==> src/rtl/retire_rob.sv <==
// ---------------------------------------------------------------------------
// retire_rob
//
// In-order retire buffer that hands physical registers back to the rename
// freelist.
//
// Dispatch pushes one renamed op per cycle at the tail. The op carries a
// destination flag, the previous mapping of its destination (old_tag) and the
// newly allocated mapping (new_tag). Execute marks entries complete by ROB
// index. Retire drains the head in program order. Each retiring op with a
// destination frees its old_tag.
//
// On flush, the buffer walks back from the youngest entry to the head. Every
// in-flight new_tag is freed, one per cycle. Dispatch is held off until the
// walk reaches the head.
//
// Optional feature (macro RETIRE_CMPL_BYPASS_EN):
//   When defined, a completion that targets the head counts as complete in
//   the same cycle, so the head can retire in its completion cycle. When
//   undefined, a completion is registered first. The head then retires no
//   earlier than the cycle after cmpl_valid.
//
// Parameters:
//   DEPTH  number of entries (power of two, >= 4)
//   IDX_W  index width, clog2(DEPTH)
//   TAG_W  physical register tag width
//
// Ports:
//   clk, rst_n      clock, asynchronous active-low reset
//   disp_valid      dispatch request
//   disp_ready      entry available and not recovering
//   disp_has_dst    op writes a register
//   disp_old_tag    previous mapping of dst, freed at retire
//   disp_new_tag    newly allocated tag, freed on flush
//   disp_idx        index given to this dispatch (tail)
//   cmpl_valid      completion strobe
//   cmpl_idx        index of the completing entry
//   flush           squash all un-retired entries
//   free_full       freelist full; holds off any free
//   free_req        a tag is freed this cycle
//   free_tag        tag being freed
//   retire_valid    head retires this cycle
//   retire_idx      index retiring (head)
//   count           number of occupied entries
//   empty, full     count == 0 / count == DEPTH
// ---------------------------------------------------------------------------
module retire_rob #(
  parameter int DEPTH = 16,
  parameter int IDX_W = $clog2(DEPTH),
  parameter int TAG_W = 6
) (
  input  logic             clk,
  input  logic             rst_n,
  input  logic             disp_valid,
  output logic             disp_ready,
  input  logic             disp_has_dst,
  input  logic [TAG_W-1:0] disp_old_tag,
  input  logic [TAG_W-1:0] disp_new_tag,
  output logic [IDX_W-1:0] disp_idx,
  input  logic             cmpl_valid,
  input  logic [IDX_W-1:0] cmpl_idx,
  input  logic             flush,
  input  logic             free_full,
  output logic             free_req,
  output logic [TAG_W-1:0] free_tag,
  output logic             retire_valid,
  output logic [IDX_W-1:0] retire_idx,
  output logic [IDX_W:0]   count,
  output logic             empty,
  output logic             full
);

  typedef enum logic [0:0] {
    IDLE    = 1'b0,
    RECOVER = 1'b1
  } state_t;

  localparam logic [IDX_W:0]   DEPTH_CNT = (IDX_W+1)'(DEPTH);
  localparam logic [IDX_W:0]   CNT_ONE   = (IDX_W+1)'(1);
  localparam logic [IDX_W-1:0] IDX_ONE   = IDX_W'(1);

  state_t                       state_q, state_d;
  logic [IDX_W-1:0]             head_q, head_d;
  logic [IDX_W-1:0]             tail_q, tail_d;
  logic [IDX_W-1:0]             walk_q, walk_d;
  logic [IDX_W:0]               count_q, count_d;
  logic [DEPTH-1:0]             valid_q, valid_d;
  logic [DEPTH-1:0]             cmpl_q, cmpl_d;
  logic [DEPTH-1:0]             has_dst_q, has_dst_d;
  logic [DEPTH-1:0][TAG_W-1:0]  old_tag_q, old_tag_d;
  logic [DEPTH-1:0][TAG_W-1:0]  new_tag_q, new_tag_d;

  logic is_idle;
  logic head_done;
  logic retire_fire;
  logic flush_start;
  logic disp_fire;
  logic cmpl_fire;
  logic walk_adv;

  // Control decode and output drive. Every output comes from registered
  // state plus the free_full/flush/cmpl inputs. Only the optional head
  // bypass looks at cmpl. A flush that starts a walk-back suppresses the
  // dispatch and the retire of its own cycle. The retire side already sees
  // flush directly. The walk only advances past a destination-carrying entry
  // when the freelist can take the tag. This way no free is ever dropped.
  always_comb begin
    is_idle   = (state_q == IDLE);
    full      = (count_q == DEPTH_CNT);
    empty     = (count_q == '0);
    count     = count_q;
    disp_idx  = tail_q;
    retire_idx = head_q;

    disp_ready = is_idle && !full;

    head_done = cmpl_q[head_q];
`ifdef RETIRE_CMPL_BYPASS_EN
    if (cmpl_valid && (cmpl_idx == head_q)) begin
      head_done = 1'b1;
    end
`endif

    retire_fire = is_idle && valid_q[head_q] && head_done && !flush &&
                  !(has_dst_q[head_q] && free_full);
    retire_valid = retire_fire;

    flush_start = is_idle && flush && !empty;
    disp_fire   = disp_valid && disp_ready && !flush_start;
    cmpl_fire   = cmpl_valid && is_idle && valid_q[cmpl_idx];
    walk_adv    = !is_idle && (!has_dst_q[walk_q] || !free_full);

    if (is_idle) begin
      free_req = retire_fire && has_dst_q[head_q];
      free_tag = old_tag_q[head_q];
    end else begin
      free_req = has_dst_q[walk_q] && !free_full;
      free_tag = new_tag_q[walk_q];
    end
  end

  // Next-state computation for pointers, per-entry state and the FSM. In
  // normal operation, completions, retires and dispatches are applied in that
  // order. They never collide on one entry. A completion for the tail is
  // ignored because that entry is not valid yet. Dispatch cannot target the
  // head while it is retiring because the buffer would have to be full. On
  // the last walk step the walk has reached the head. The tail then snaps
  // back to the head and the buffer is empty again.
  always_comb begin
    state_d   = state_q;
    head_d    = head_q;
    tail_d    = tail_q;
    walk_d    = walk_q;
    count_d   = count_q;
    valid_d   = valid_q;
    cmpl_d    = cmpl_q;
    has_dst_d = has_dst_q;
    old_tag_d = old_tag_q;
    new_tag_d = new_tag_q;

    if (cmpl_fire) begin
      cmpl_d[cmpl_idx] = 1'b1;
    end

    if (retire_fire) begin
      valid_d[head_q] = 1'b0;
      head_d          = head_q + IDX_ONE;
    end

    if (disp_fire) begin
      valid_d[tail_q]   = 1'b1;
      cmpl_d[tail_q]    = 1'b0;
      has_dst_d[tail_q] = disp_has_dst;
      old_tag_d[tail_q] = disp_old_tag;
      new_tag_d[tail_q] = disp_new_tag;
      tail_d            = tail_q + IDX_ONE;
    end

    if (disp_fire && !retire_fire) begin
      count_d = count_q + CNT_ONE;
    end else if (!disp_fire && retire_fire) begin
      count_d = count_q - CNT_ONE;
    end

    if (flush_start) begin
      state_d = RECOVER;
      walk_d  = tail_q - IDX_ONE;
    end

    if (walk_adv) begin
      valid_d[walk_q] = 1'b0;
      if (walk_q == head_q) begin
        state_d = IDLE;
        tail_d  = head_q;
        count_d = '0;
      end else begin
        walk_d = walk_q - IDX_ONE;
      end
    end
  end

  // All state lives in this one register block. Reset clears everything at
  // once, including a walk-back in progress. No pending free survives it.
  always_ff @(posedge clk or negedge rst_n) begin
    if (!rst_n) begin
      state_q   <= IDLE;
      head_q    <= '0;
      tail_q    <= '0;
      walk_q    <= '0;
      count_q   <= '0;
      valid_q   <= '0;
      cmpl_q    <= '0;
      has_dst_q <= '0;
      old_tag_q <= '0;
      new_tag_q <= '0;
    end else begin
      state_q   <= state_d;
      head_q    <= head_d;
      tail_q    <= tail_d;
      walk_q    <= walk_d;
      count_q   <= count_d;
      valid_q   <= valid_d;
      cmpl_q    <= cmpl_d;
      has_dst_q <= has_dst_d;
      old_tag_q <= old_tag_d;
      new_tag_q <= new_tag_d;
    end
  end

endmodule
==> config.mk <==
export PLATFORM = ihp-sg13g2
export DESIGN_NAME = retire_rob
export DESIGN_NICKNAME = d
export VERILOG_FILES = /design/src/rtl/retire_rob.sv
export SDC_FILE = /design/constraint.sdc
export NUM_CORES = 1
export LEC_CHECK = 0
export BUFFER_PORTS_ARGS = -buffer_cell sg13g2_buf_4
export CAP_MARGIN = 15
export CORE_UTILIZATION = 25
export CTS_BUF_LIST = sg13g2_buf_8
export DETAILED_ROUTE_END_ITERATION = 16
export PLACE_DENSITY_LB_ADDON = 0.2
export SYNTH_ARGS = -nofsm -noshare
export SYNTH_HDL_FRONTEND = slang
export SYNTH_SLANG_ARGS = --single-unit
==> constraint.sdc <==
create_clock -name clk -period 2.1 [get_ports clk]
set_input_delay 0 -clock clk [delete_from_list [all_inputs] [get_ports clk]]
set_output_delay 0 -clock clk [all_outputs]
set_load 0.02 [all_outputs]
After elaboration in Yosys (flattened, before gate mapping)

Cells that the tools add are included.

Add/sub/neg operators: 6
Mux-type cells: 47
Bitwise operators: 9
Equal/unequal tests: 2
Reductions and logical operators: 32
Order comparisons: 8

Operators by type and width:

| kind                                                | count |
|---|---|
| bitwise mux 96 bit                                  | 2 |
| two-way mux 16 bit                                  | 5 |
| AND 16 bit                                          | 3 |
| binary-select mux 6 bit (select 4 bit)              | 2 |
| NOT 16 bit                                          | 3 |
| bitwise OR 16 bit                                   | 2 |
| demux 6 bit (select 4 bit)                          | 1 |
| two-way mux 4 bit                                   | 6 |
| two-way mux 6 bit                                   | 4 |
| logical AND 1 bit                                   | 21 |
| binary-select mux 1 bit (select 4 bit)              | 5 |
| < comparator 4 x 5 -> 1 bit, second input constant  | 4 |
| two-way mux 5 bit                                   | 4 |
| bitwise mux 16 bit                                  | 1 |
| demux 1 bit (select 4 bit)                          | 4 |
| >= comparator 4 x 1 -> 1 bit, second input constant | 4 |
| two-way mux 1 bit                                   | 13 |
| zero test 1 bit                                     | 9 |
| adder 4 x 1 -> 4 bit, second input constant         | 2 |
| subtractor 4 x 1 -> 4 bit, second input constant    | 2 |
| adder 5 x 1 -> 5 bit, second input constant         | 1 |
| equality test 5 bit, second input constant          | 1 |
| zero test 5 bit                                     | 1 |
| subtractor 5 x 1 -> 5 bit, second input constant    | 1 |
| 3 further kinds                                     | 3 |

Register bits after elaboration: 258
Bits of input ports: 23

Longest topological paths before layout

Gate-level depths: netlist of the first run.

Depth after elaboration: 11
Depth in mapped cells: 12
Gate-level depth less buffers: 7

Worst setup path after synthesis of the first run

OpenSTA, ideal clock, no wires.

Path type: register -> register
From: register count_q[0], in the netlist count[0]
To: register new_tag_q[91] (netlist name)
Data arrival time: 1.546 ns
Data required time: 1.978 ns
Setup slack: 0.431 ns
Cell stages (with the launch flop): 11
Path buffers: 4
Setup time: 0.122 ns
Path through: dfrbpq_1 buf_16 nor4_1 a21oi_1 and3_2 buf_8 nand3_1 nor2_2 buf_8 buf_16 mux2_1

Longest elaborated chain between the ends: 5

RTL lines:

| item                            | line | source |
|---|---|---|
| from (decl)                     | 86   | `logic [IDX_W:0] count_q, count_d;` |
| from (signal assigned)          | 221  | `count_q <= count_d;` |
| equality test 5 bit             | 109  | `full = (count_q == DEPTH_CNT);` |
| zero test 1 bit                 | 115  | `disp_ready = is_idle && !full;` |
| logical AND 1 bit               | 115  |  |
| named net disp_ready            | 55   | `output logic disp_ready,` |
| logical AND 1 bit (2 in series) | 129  | `disp_fire = disp_valid && disp_ready && !flush_start;` |
| to (signal assigned)            | 226  | `new_tag_q <= new_tag_d;` |
| to (decl)                       | 91   | `logic [DEPTH-1:0][TAG_W-1:0] new_tag_q, new_tag_d;` |

The timed path passes the listed nets, and every way through them passes these cells.
A chain may end at the register's enable or synchronous reset.

Worst setup path in the final report of the first run

From: register head_q[1], in the netlist retire_idx[1]
To: output free_tag[5]

Longest elaborated chain between the ends: 3

RTL lines:

| item                                    | line | source |
|---|---|---|
| from (decl)                             | 83   | `logic [IDX_W-1:0] head_q, head_d;` |
| from (signal assigned)                  | 207  | `head_q <= '0;` |
| from (signal assigned)                  | 218  | `head_q <= head_d;` |
| binary-select mux 6 bit (select 4 bit)  | 135  | `free_tag = old_tag_q[head_q];` |
| two-way mux 6 bit (implied by the code) | 135  |  |
| two-way mux 6 bit                       | 133  | `if (is_idle) begin` |
| to (decl)                               | 65   | `output logic [TAG_W-1:0] free_tag,` |

No other way between the ends. The select of a mux whose other input is x is not followed.

==> results_dict.tcl, run 1 <==
set metrics [dict create \
    vias 8126 \
    drive_above_1_share_pct 13.9 \
    grt_pass1_wl_mm 76.3 \
    setup_tns_ps 0 \
    syn_inst 960 \
    min_path_type "input pin to flip-flop" \
    num-fill-cells 6152 \
    finalPower_mw 16.5 \
    dp_cells 1067 \
    seqCellArea_mm2 0.0126 \
    fin_crit_sh_pct 92.0 \
    ys.flop_type "dfrbpq_1" \
    synth_area_mm2 0.0238 \
    grt_max_degree 9 \
    yosysSeqAreaShare_pct 53.1 \
    die_area_mm2 0.118 \
    syn_nets 983 \
    diodes 0 \
    clkTransAtPathRegs_ps 40 \
    fmax_ghz 0.518 \
    use_metal4_pct 0 \
    fin_nets 1148 \
    grt_pass1_vias 9080 \
    cp-end-kind "output pin" \
    hold_ws_ps 44.3 \
    stdcell_count 1132 \
    cts_tree "done" \
    setup-violations-final 0 \
    worst_slew_pin_slew_ps 478 \
    maxSlewViolCount 0 \
    power_density_mw_per_mm2 631 \
    grt_use_metal3_pct 10.7 \
    vdd_ir_drop_max_v 0.00427 \
    avgSynthCellArea_um2 24.8 \
    antenna_found_initial 0 \
    grtUsageTotal_pct 5.80 \
    core_area_mm2 0.0944 \
    finalWirelength_mm 52.4 \
    h-tree-depth 3 \
    worstPathCellList "buf_4 -> buf_4 -> buf_4 -> buf_2 -> mux4_1 -> mux4_1 -> mux2_1 -> buf_4" \
    synth.distinct_cells 37 \
    drtIter0Drc 342 \
    numCtsBuffers 42 \
    synth-seq-cells 258 \
    crit_type "flip-flop to output pin" \
    cp.buffers_inverters 5 \
    via_per_inst 7.18 \
    hold_viol_final 0 \
    die_h_um 344 \
    layout_commonest_cell "dfrbpq_1" \
    yosys_warnings 1 \
    cpMostUsedCell "buf_4" \
    p_leak_nw 4430 \
    status "finished, final reports clean" \
    drv_cap 0 \
    routabilityCongestion 0.458 \
    arrival_ps 1930 \
    avgRoutedWirePerCell_um 46.3 \
    post-place-ws_ps 87.1 \
    rows 81 \
    finalCriticalPeriod_ps 1930 \
    ant_nets 0 \
    start_kind "flip-flop" \
    clockBufferDepth 3 \
    drv_fanout 0 \
    slowest_delay_ps 280 \
    grt_remaining_overflow 0 \
    clock_skew_ps 12.6 \
    crit_required_ps 2100 \
    cts_root_buf "buf_8" \
    final_cell_mix "dfrbpq_1, mux2_1, buf_1" \
    max_slew_margin_pct 80.9 \
    initial_core_util_pct 25.2 \
    multi_input_comb_area_mm2 0.00972 \
    insertion_delay_ps 300 \
    grtUsagemetal2_pct 12.6 \
    clock-sinks 258 \
    drt_pass1_iterations 4 \
    rsz0062_at_grt "no" \
    path_max_fanout 8 \
    setup_slack_ps 168 \
    ioPinCount 47 \
    taps 0 \
    io_buffers 46 \
    crit_family "buffers and inverters" \
    area_delta_synth_final_pct 9.45 \
    die_x_um 344 \
    busiest_layer "Metal2" \
    drc_errors 0 \
    post-dp-hpwl_mm 39.3 \
    slowest_stage "dfrbpq_2" \
]
## sequential cells by signal (all words and copies together) (netlist names)
register and count:
new_tag_q 96, old_tag_q 96, cmpl_q 16, has_dst_q 16, valid_q 16, count 5
disp_idx 4, retire_idx 4, walk_q 4, state_q 1
## stage by stage
step,instance area (um2),util (%)
floorplan,23800,-
global placement,24600,26.1
detailed placement,24600,26.1
CTS,26000,27.5
global route,26100,27.6
finish,26100,27.6
## cells in the mapped netlist, drive strengths merged, types with 4 or more instances
| cell | instances | share of area (%) |
|---|---|---|
| inv | 16 | 0.37 |
| dfrbpq | 258 | 53 |
| nor2b | 19 | 0.75 |
| nor3 | 11 | 0.45 |
| o21ai | 14 | 0.53 |
| nand3 | 12 | 0.46 |
| a221oi | 17 | 1.0 |
| mux2 | 234 | 18 |
| nand2b | 13 | 0.50 |
| a21oi | 43 | 1.6 |
| and2 | 16 | 0.61 |
| buf | 116 | 5.7 |
| nor4 | 4 | 0.23 |
| nand4 | 6 | 0.27 |
| nor2 | 39 | 1.2 |
| and3 | 5 | 0.27 |
| mux4 | 77 | 12 |
| xnor2 | 12 | 0.73 |
| nand2 | 29 | 0.96 |
| nand3b | 7 | 0.37 |
## worst reg2reg max path, delay by kind of cell, from the launching register on
kind                   cells  stage delay (ps)
flip-flops                 1              280
AO/OA/AOI/OAI              2              370
buffers and inverters      3              580
multiplexers               2              340
AND/OR/NAND/NOR            2              170
## power breakdown
| group | switching (mW) | total [mW] | internal, mW |
|---|---|---|---|
| registers | 0.613 | 9.10 | 8.49 |
| clock network | 1.34 | 3.13 | 1.79 |
| logic | 1.63 | 4.22 | 2.59 |
## repair_timing
| action | CTS | global route |
|---|---|---|
| gates resized for setup | 8 | 7 |
| hold buffers | 11 | 0 |
| pin swaps | 0 | 1 |
| setup buffers | 0 | 3 |
| hold endpoints to repair | 29 | 0 |
| setup endpoints to repair | 7 | 7 |
## metal layers
| metal | part of all wire (%) | wire (um) |
|---|---|---|
| Metal2 | 49 | 25500 |
| Metal3 | 51 | 26600 |
| Metal4 | 0.56 | 295 |
| Metal5 | 0 | 0 |
## final timing paths
kind	from	to	slack [ps]	depth (start not counted)
worst max register to register	retire_idx[1]$_DFFE_PN0P_	count[1]$_DFF_PN0_	250	9
worst min register to register	cmpl_q[14]$_DFF_PN0_	cmpl_q[14]$_DFF_PN0_	290	2
min in group asynchronous	rst_n	count[0]$_DFF_PN0_	290	2
worst min-delay path	free_full	valid_q[5]$_DFF_PN0_	40	4
worst max-delay path	retire_idx[1]$_DFFE_PN0P_	free_tag[5]	170	8
max in group asynchronous	rst_n	new_tag_q[93]$_DFFE_PN0P_	1020	6
## layout make-up
cell class / instances / area share, %
flip-flops and latches: 258 / 48.5
repair buffers: 237 / 9.21
inverters: 16 / 0.334
clock buffers: 51 / 4.62
multi-input cells: 570 / 37.3
## cells by family (layout without fill, tap and decap cells)
group,after synthesis,in the layout,synth area share (%)
AND/OR/NAND/NOR,167,167,6.37
XOR/XNOR,15,15,0.915
buffers and inverters,132,304,6.07
multiplexers,311,311,30.2
flip-flops,258,258,53.1
AO/OA/AOI/OAI,77,77,3.35
Note: power is estimated with default switching activity, not from simulation.
==> run 2: changes to the inputs <==
--- a/constraint.sdc
+++ b/constraint.sdc
@@ -3,2 +3,2 @@
 set_output_delay 0 -clock clk [all_outputs]
-set_load 0.02 [all_outputs]
+set_load 0.01 [all_outputs]
==> run 2 against run 1 <==
Effect of this change: total power down 1.8%; global-route usage barely moved; sequential share of layout area rose by 0.19 points; critical endpoint is now free_tag[1]; highest routed layer unchanged.
==> results_dict.tcl, run 2 (synthesis results as in run 1) <==
set metrics [dict create \
    grt_pass1_vias 9133 \
    worstPathCellList "buf_8 -> buf_2 -> buf_8 -> buf_4 -> mux4_1 -> mux4_1 -> mux2_1 -> buf_4" \
    numCtsBuffers 42 \
    fin_nets 1142 \
    clockBufferDepth 3 \
    antenna_found_initial 0 \
    maxSlewViolCount 0 \
    via_per_inst 7.21 \
    grt_max_degree 9 \
    status "finished, final reports clean" \
    rsz0062_at_grt "no" \
    ioPinCount 47 \
    clock_skew_ps 14.6 \
    crit_required_ps 2100 \
    die_area_mm2 0.118 \
    drt_pass1_iterations 4 \
    multi_input_comb_area_mm2 0.00972 \
    diodes 0 \
    rows 81 \
    die_x_um 344 \
    path_max_fanout 8 \
    ant_nets 0 \
    finalWirelength_mm 52.8 \
    largestRegisters "new_tag_q: 96 flops, old_tag_q: 96 flops" \
    slowest_stage "mux4_1" \
    initial_core_util_pct 25.2 \
    clock-sinks 258 \
    cp-end-kind "output pin" \
    drv_fanout 0 \
    grt_pass1_wl_mm 76.5 \
    num-fill-cells 6177 \
    setup_tns_ps 0 \
    routabilityCongestion 0.456 \
    fin_crit_sh_pct 92.5 \
    setup-violations-final 0 \
    crit_type "flip-flop to output pin" \
    cts_root_buf "buf_8" \
    crit_family "buffers and inverters" \
    die_h_um 344 \
    drtIter0Drc 410 \
    post-dp-hpwl_mm 39.0 \
    io_buffers 46 \
    worst_slew_pin_slew_ps 583 \
    vias 8121 \
    layout_commonest_cell "dfrbpq_1" \
    start_kind "flip-flop" \
    area_delta_synth_final_pct 9.03 \
    finalPower_mw 16.2 \
    final_cell_mix "dfrbpq_1, mux2_1, buf_1" \
    clkTransAtPathRegs_ps 40 \
    insertion_delay_ps 300 \
    hold_viol_final 0 \
    drc_errors 0 \
    fmax_ghz 0.515 \
    h-tree-depth 3 \
    slowest_delay_ps 290 \
    drv_cap 0 \
    finalCriticalPeriod_ps 1940 \
    grt_remaining_overflow 0 \
    drive_above_1_share_pct 14.2 \
    cts_setup_buffers 0 \
    arrival_ps 1940 \
    core_area_mm2 0.0944 \
    taps 0 \
    seqCellArea_mm2 0.0126 \
    p_leak_nw 4430 \
    vdd_ir_drop_max_v 0.00633 \
    cp.buffers_inverters 5 \
    cts_tree "done" \
    grtUsageTotal_pct 5.82 \
    avgRoutedWirePerCell_um 46.9 \
    min_path_type "input pin to flip-flop" \
    power_density_mw_per_mm2 622 \
    max_slew_margin_pct 76.8 \
]
-- run 2: layout make-up --
class                      instances  share of cell area (%)
timing repair buffer             231                    8.98
clock buffer                      49                    4.45
clock inverter                     2                  0.0699
multi-input combinational        570                    37.5
sequential                       258                    48.7
inverter                          16                   0.336
-- run 2: final timing paths --
| path | to | slack (ps) | start | cells past startpoint |
|---|---|---|---|---|
| setup reg to reg | valid_q[1]$_DFF_PN0_ | 190 | count[1]$_DFF_PN0_ | 8 |
| hold / removal | valid_q[5]$_DFF_PN0_ | 50 | free_full | 4 |
| hold reg to reg | cmpl_q[8]$_DFF_PN0_ | 280 | cmpl_q[8]$_DFF_PN0_ | 2 |
| setup / recovery | free_tag[1] | 160 | retire_idx[0]$_DFFE_PN0P_ | 8 |
| max in group asynchronous | old_tag_q[59]$_DFFE_PN0P_ | 1310 | rst_n | 4 |
| min in group asynchronous | old_tag_q[47]$_DFFE_PN0P_ | 80 | rst_n | 2 |
-- run 2: what timing repair did --
| action | CTS | global route |
|---|---|---|
| setup endpoints to repair | 6 | 6 |
| resized for setup | 6 | 4 |
| hold endpoints to repair | 24 | 0 |
| hold buffers | 12 | 0 |
-- run 2: stage by stage --
step	cell area (um2)	worst slack, ps	hold WS, ps	util, %	cells
detailed placement	24500	183	206	26.0	1063
finish	26000	158	45.5	27.5	1126
global placement	24500	214	200	26.0	1063
global route	26000	2.59	22.7	27.5	1126
CTS	25900	26.9	18.5	27.5	1126
floorplan	23800	508	97.0	-	960
-- run 2: worst min-delay path, cell delays in order --
cell and delay [ps]:
buf_4 90, and2_1 90, nor3_1 40, a221oi_1 60
-- run 2: routing by layer --
layer / up-vias / track usage, % / wire (um)
Metal5: - / 0 / 0
Metal4: 0 / 0 / 366
Metal3: 57 / 10.8 / 27200
Metal2: 3974 / 12.6 / 25300
Metal1: 4090 / - / -
-- run 2: power breakdown --
group / total [mW] / internal (mW) / switching, mW
Clock: 3.10 / 1.73 / 1.37
Combinational: 4.12 / 2.55 / 1.57
Sequential: 8.93 / 8.37 / 0.562
==> run 3: changes to the inputs <==
==> constraint.sdc (replaced) <==
create_clock -name clk -period 2.1 [get_ports clk]
set_input_delay 0.315 -clock clk [delete_from_list [all_inputs] [get_ports clk]]
set_output_delay 0.315 -clock clk [all_outputs]
set_load 0.01 [all_outputs]
==> run 3 against run 2 <==
Effect of this change: flip-flop and latch count unchanged; critical path type unchanged; hold slack better by 180 ps; sequential power about the same; total power up 0.48%; via count up 0.25%; routed wire length down 1.1%; largest power group unchanged; highest routed layer unchanged; clock skew down 1.5 ps.
==> results_dict.tcl, run 3 (synthesis results as in run 1) <==
set metrics [dict create \
    status "finished, final reports clean" \
    crit_type "flip-flop to output pin" \
    hold_buffers 0 \
    seqPwrFrac_pct 55.2 \
    fin_nets 1145 \
    holdCritStartpoint "disp_new_tag[5]" \
    grt_max_degree 9 \
    vdd_ir_drop_max_v 0.00707 \
    via_per_inst 7.21 \
    r2r-end "valid_q[7]$_DFF_PN0_" \
    path_max_fanout 8 \
    arrival_ps 1760 \
    drtIter0Drc 300 \
    vias 8141 \
    die_x_um 344 \
    r2r_slack_ps 220 \
    post-dp-hpwl_mm 39.4 \
    rows 81 \
    avgRoutedWirePerCell_um 46.3 \
    finalWirelength_mm 52.2 \
    layout_commonest_cell "dfrbpq_1" \
    cp-end-kind "output pin" \
    finalPower_mw 16.2 \
    grtUsageTotal_pct 5.77 \
    clkTransAtPathRegs_ps 30 \
    num-fill-cells 6163 \
    area_delta_synth_final_pct 9.54 \
    final_cell_mix "dfrbpq_1, mux2_1, buf_1" \
    finalCriticalPeriod_ps 2070 \
    grt_pass1_vias 9072 \
    io_buffers 46 \
    crit_required_ps 1780 \
    drv_fanout 0 \
    whs_path_depth 2 \
    drive_above_1_share_pct 15.5 \
    clock-sinks 258 \
    numCtsBuffers 42 \
    grt_remaining_overflow 0 \
    max_slew_margin_pct 80.3 \
    post-place-ws_ps 65.2 \
    clock_skew_ps 13.1 \
    routabilityCongestion 0.457 \
    power_density_mw_per_mm2 622 \
    multi_input_comb_area_mm2 0.00972 \
    antenna_found_initial 0 \
    netSwitchingPower_mw 3.48 \
    maxSlewViolCount 0 \
    largestRegisters "new_tag_q: 96 flops, old_tag_q: 96 flops" \
    taps 0 \
    use_metal4_pct 0 \
    swShare_pct 21.5 \
    pwr-share-clk_pct 19.4 \
    power.internal_mw 12.7 \
    hold_viol_final 0 \
    die_h_um 344 \
    drc_errors 0 \
    hold_end "new_tag_q[47]$_DFFE_PN0P_" \
    setup_slack_ps 25.4 \
    grt_use_metal3_pct 10.9 \
    seqCellArea_mm2 0.0126 \
    worst_slew_pin_slew_ps 494 \
    cts_root_buf "buf_8" \
    ff2ff_path_depth 8 \
    ioPinCount 47 \
    fmax_ghz 0.482 \
    min_path_type "input pin to flip-flop" \
    grtUsagemetal2_pct 12.3 \
    initial_core_util_pct 25.2 \
    die_area_mm2 0.118 \
    core_area_mm2 0.0944 \
    drt_pass1_iterations 4 \
    insertion_delay_ps 300 \
    clockBufferDepth 3 \
    busiest_layer "Metal2" \
    diodes 0 \
    rr_startpoint "count[1]$_DFF_PN0_" \
    fin_crit_sh_pct 98.8 \
    p_leak_nw 4420 \
    h-tree-depth 3 \
    cts_tree "done" \
    rsz0062_at_grt "yes" \
    power_frac_comb_pct 25.4 \
    ant_nets 0 \
    setup-violations-final 0 \
    drv_cap 0 \
    grt_pass1_wl_mm 75.7 \
    start_kind "flip-flop" \
]
==> run 3: changes by cell type in the layout (fill, tap and decap cells not counted), sizes merged <==
cell	change
buf	+17
dlygate4sd3	-12
inv	-2
==> run 3: per-stage QoR <==
stage	utilization (%)	instance area [um2]	cells	hold WS [ps]	setup TNS (ps)
2_1_floorplan	-	23800	960	259	0
3_3_place_gp	26.2	24700	1074	285	0
3_5_place_dp	26.2	24700	1074	278	0
4_1_cts	27.6	26000	1126	190	0
5_1_grt	27.6	26100	1129	181	-310
6_report	27.6	26100	1129	228	0
==> run 3: layer usage <==
| layer | share of wire [%] | wire, um |
|---|---|---|
| Metal5 | 0 | 0 |
| Metal4 | 0.58 | 305 |
| Metal3 | 52 | 27000 |
| Metal2 | 48 | 25000 |
==> run 3: worst max-delay path by stage <==
stage | start | endpoint | cells past startpoint
after global routing | retire_idx[1]$_DFFE_PN0P_ | free_tag[5] | 7
after global placement | count[1]$_DFF_PN0_ | old_tag_q[95]$_DFFE_PN0P_ | 7
after CTS | retire_idx[1]$_DFFE_PN0P_ | free_tag[5] | 7
final | retire_idx[1]$_DFFE_PN0P_ | free_tag[5] | 7
after floorplan | retire_idx[0]$_DFFE_PN0P_ | free_tag[0] | 7
after detailed placement | retire_idx[1]$_DFFE_PN0P_ | free_tag[5] | 7
==> run 3: cell type report <==
| type | instances | area share, % |
|---|---|---|
| multi-input combinational | 570 | 37.3 |
| inverter | 16 | 0.334 |
| sequential | 258 | 48.5 |
| clock buffer | 51 | 4.61 |
| timing repair buffer | 234 | 9.27 |
==> run 3: what timing repair did <==
action	in CTS	in global routing
pin swaps	0	6
hold endpoints to repair	0	0
setup buffers	1	3
endpoints found under the setup margin	8	13
resized for setup	13	6
==> run 3: worst max-delay path: stages, from the launching register on <==
cell	delay [ps]
dfrbpq_2	280
buf_4	170
buf_4	150
buf_4	150
mux4_1	230
mux4_1	220
mux2_2	170
buf_4	90
==> run 3: power by group through the flow <==
stage	logic [mW]	clock network, mW	registers [mW]
finish	4.13	3.15	8.96
CTS	4.16	3.18	8.98
global placement	4.14	0	9.06
floorplan	3.26	0	8.74
global route	4.43	3.36	9.07
detailed placement	4.14	0	9.03
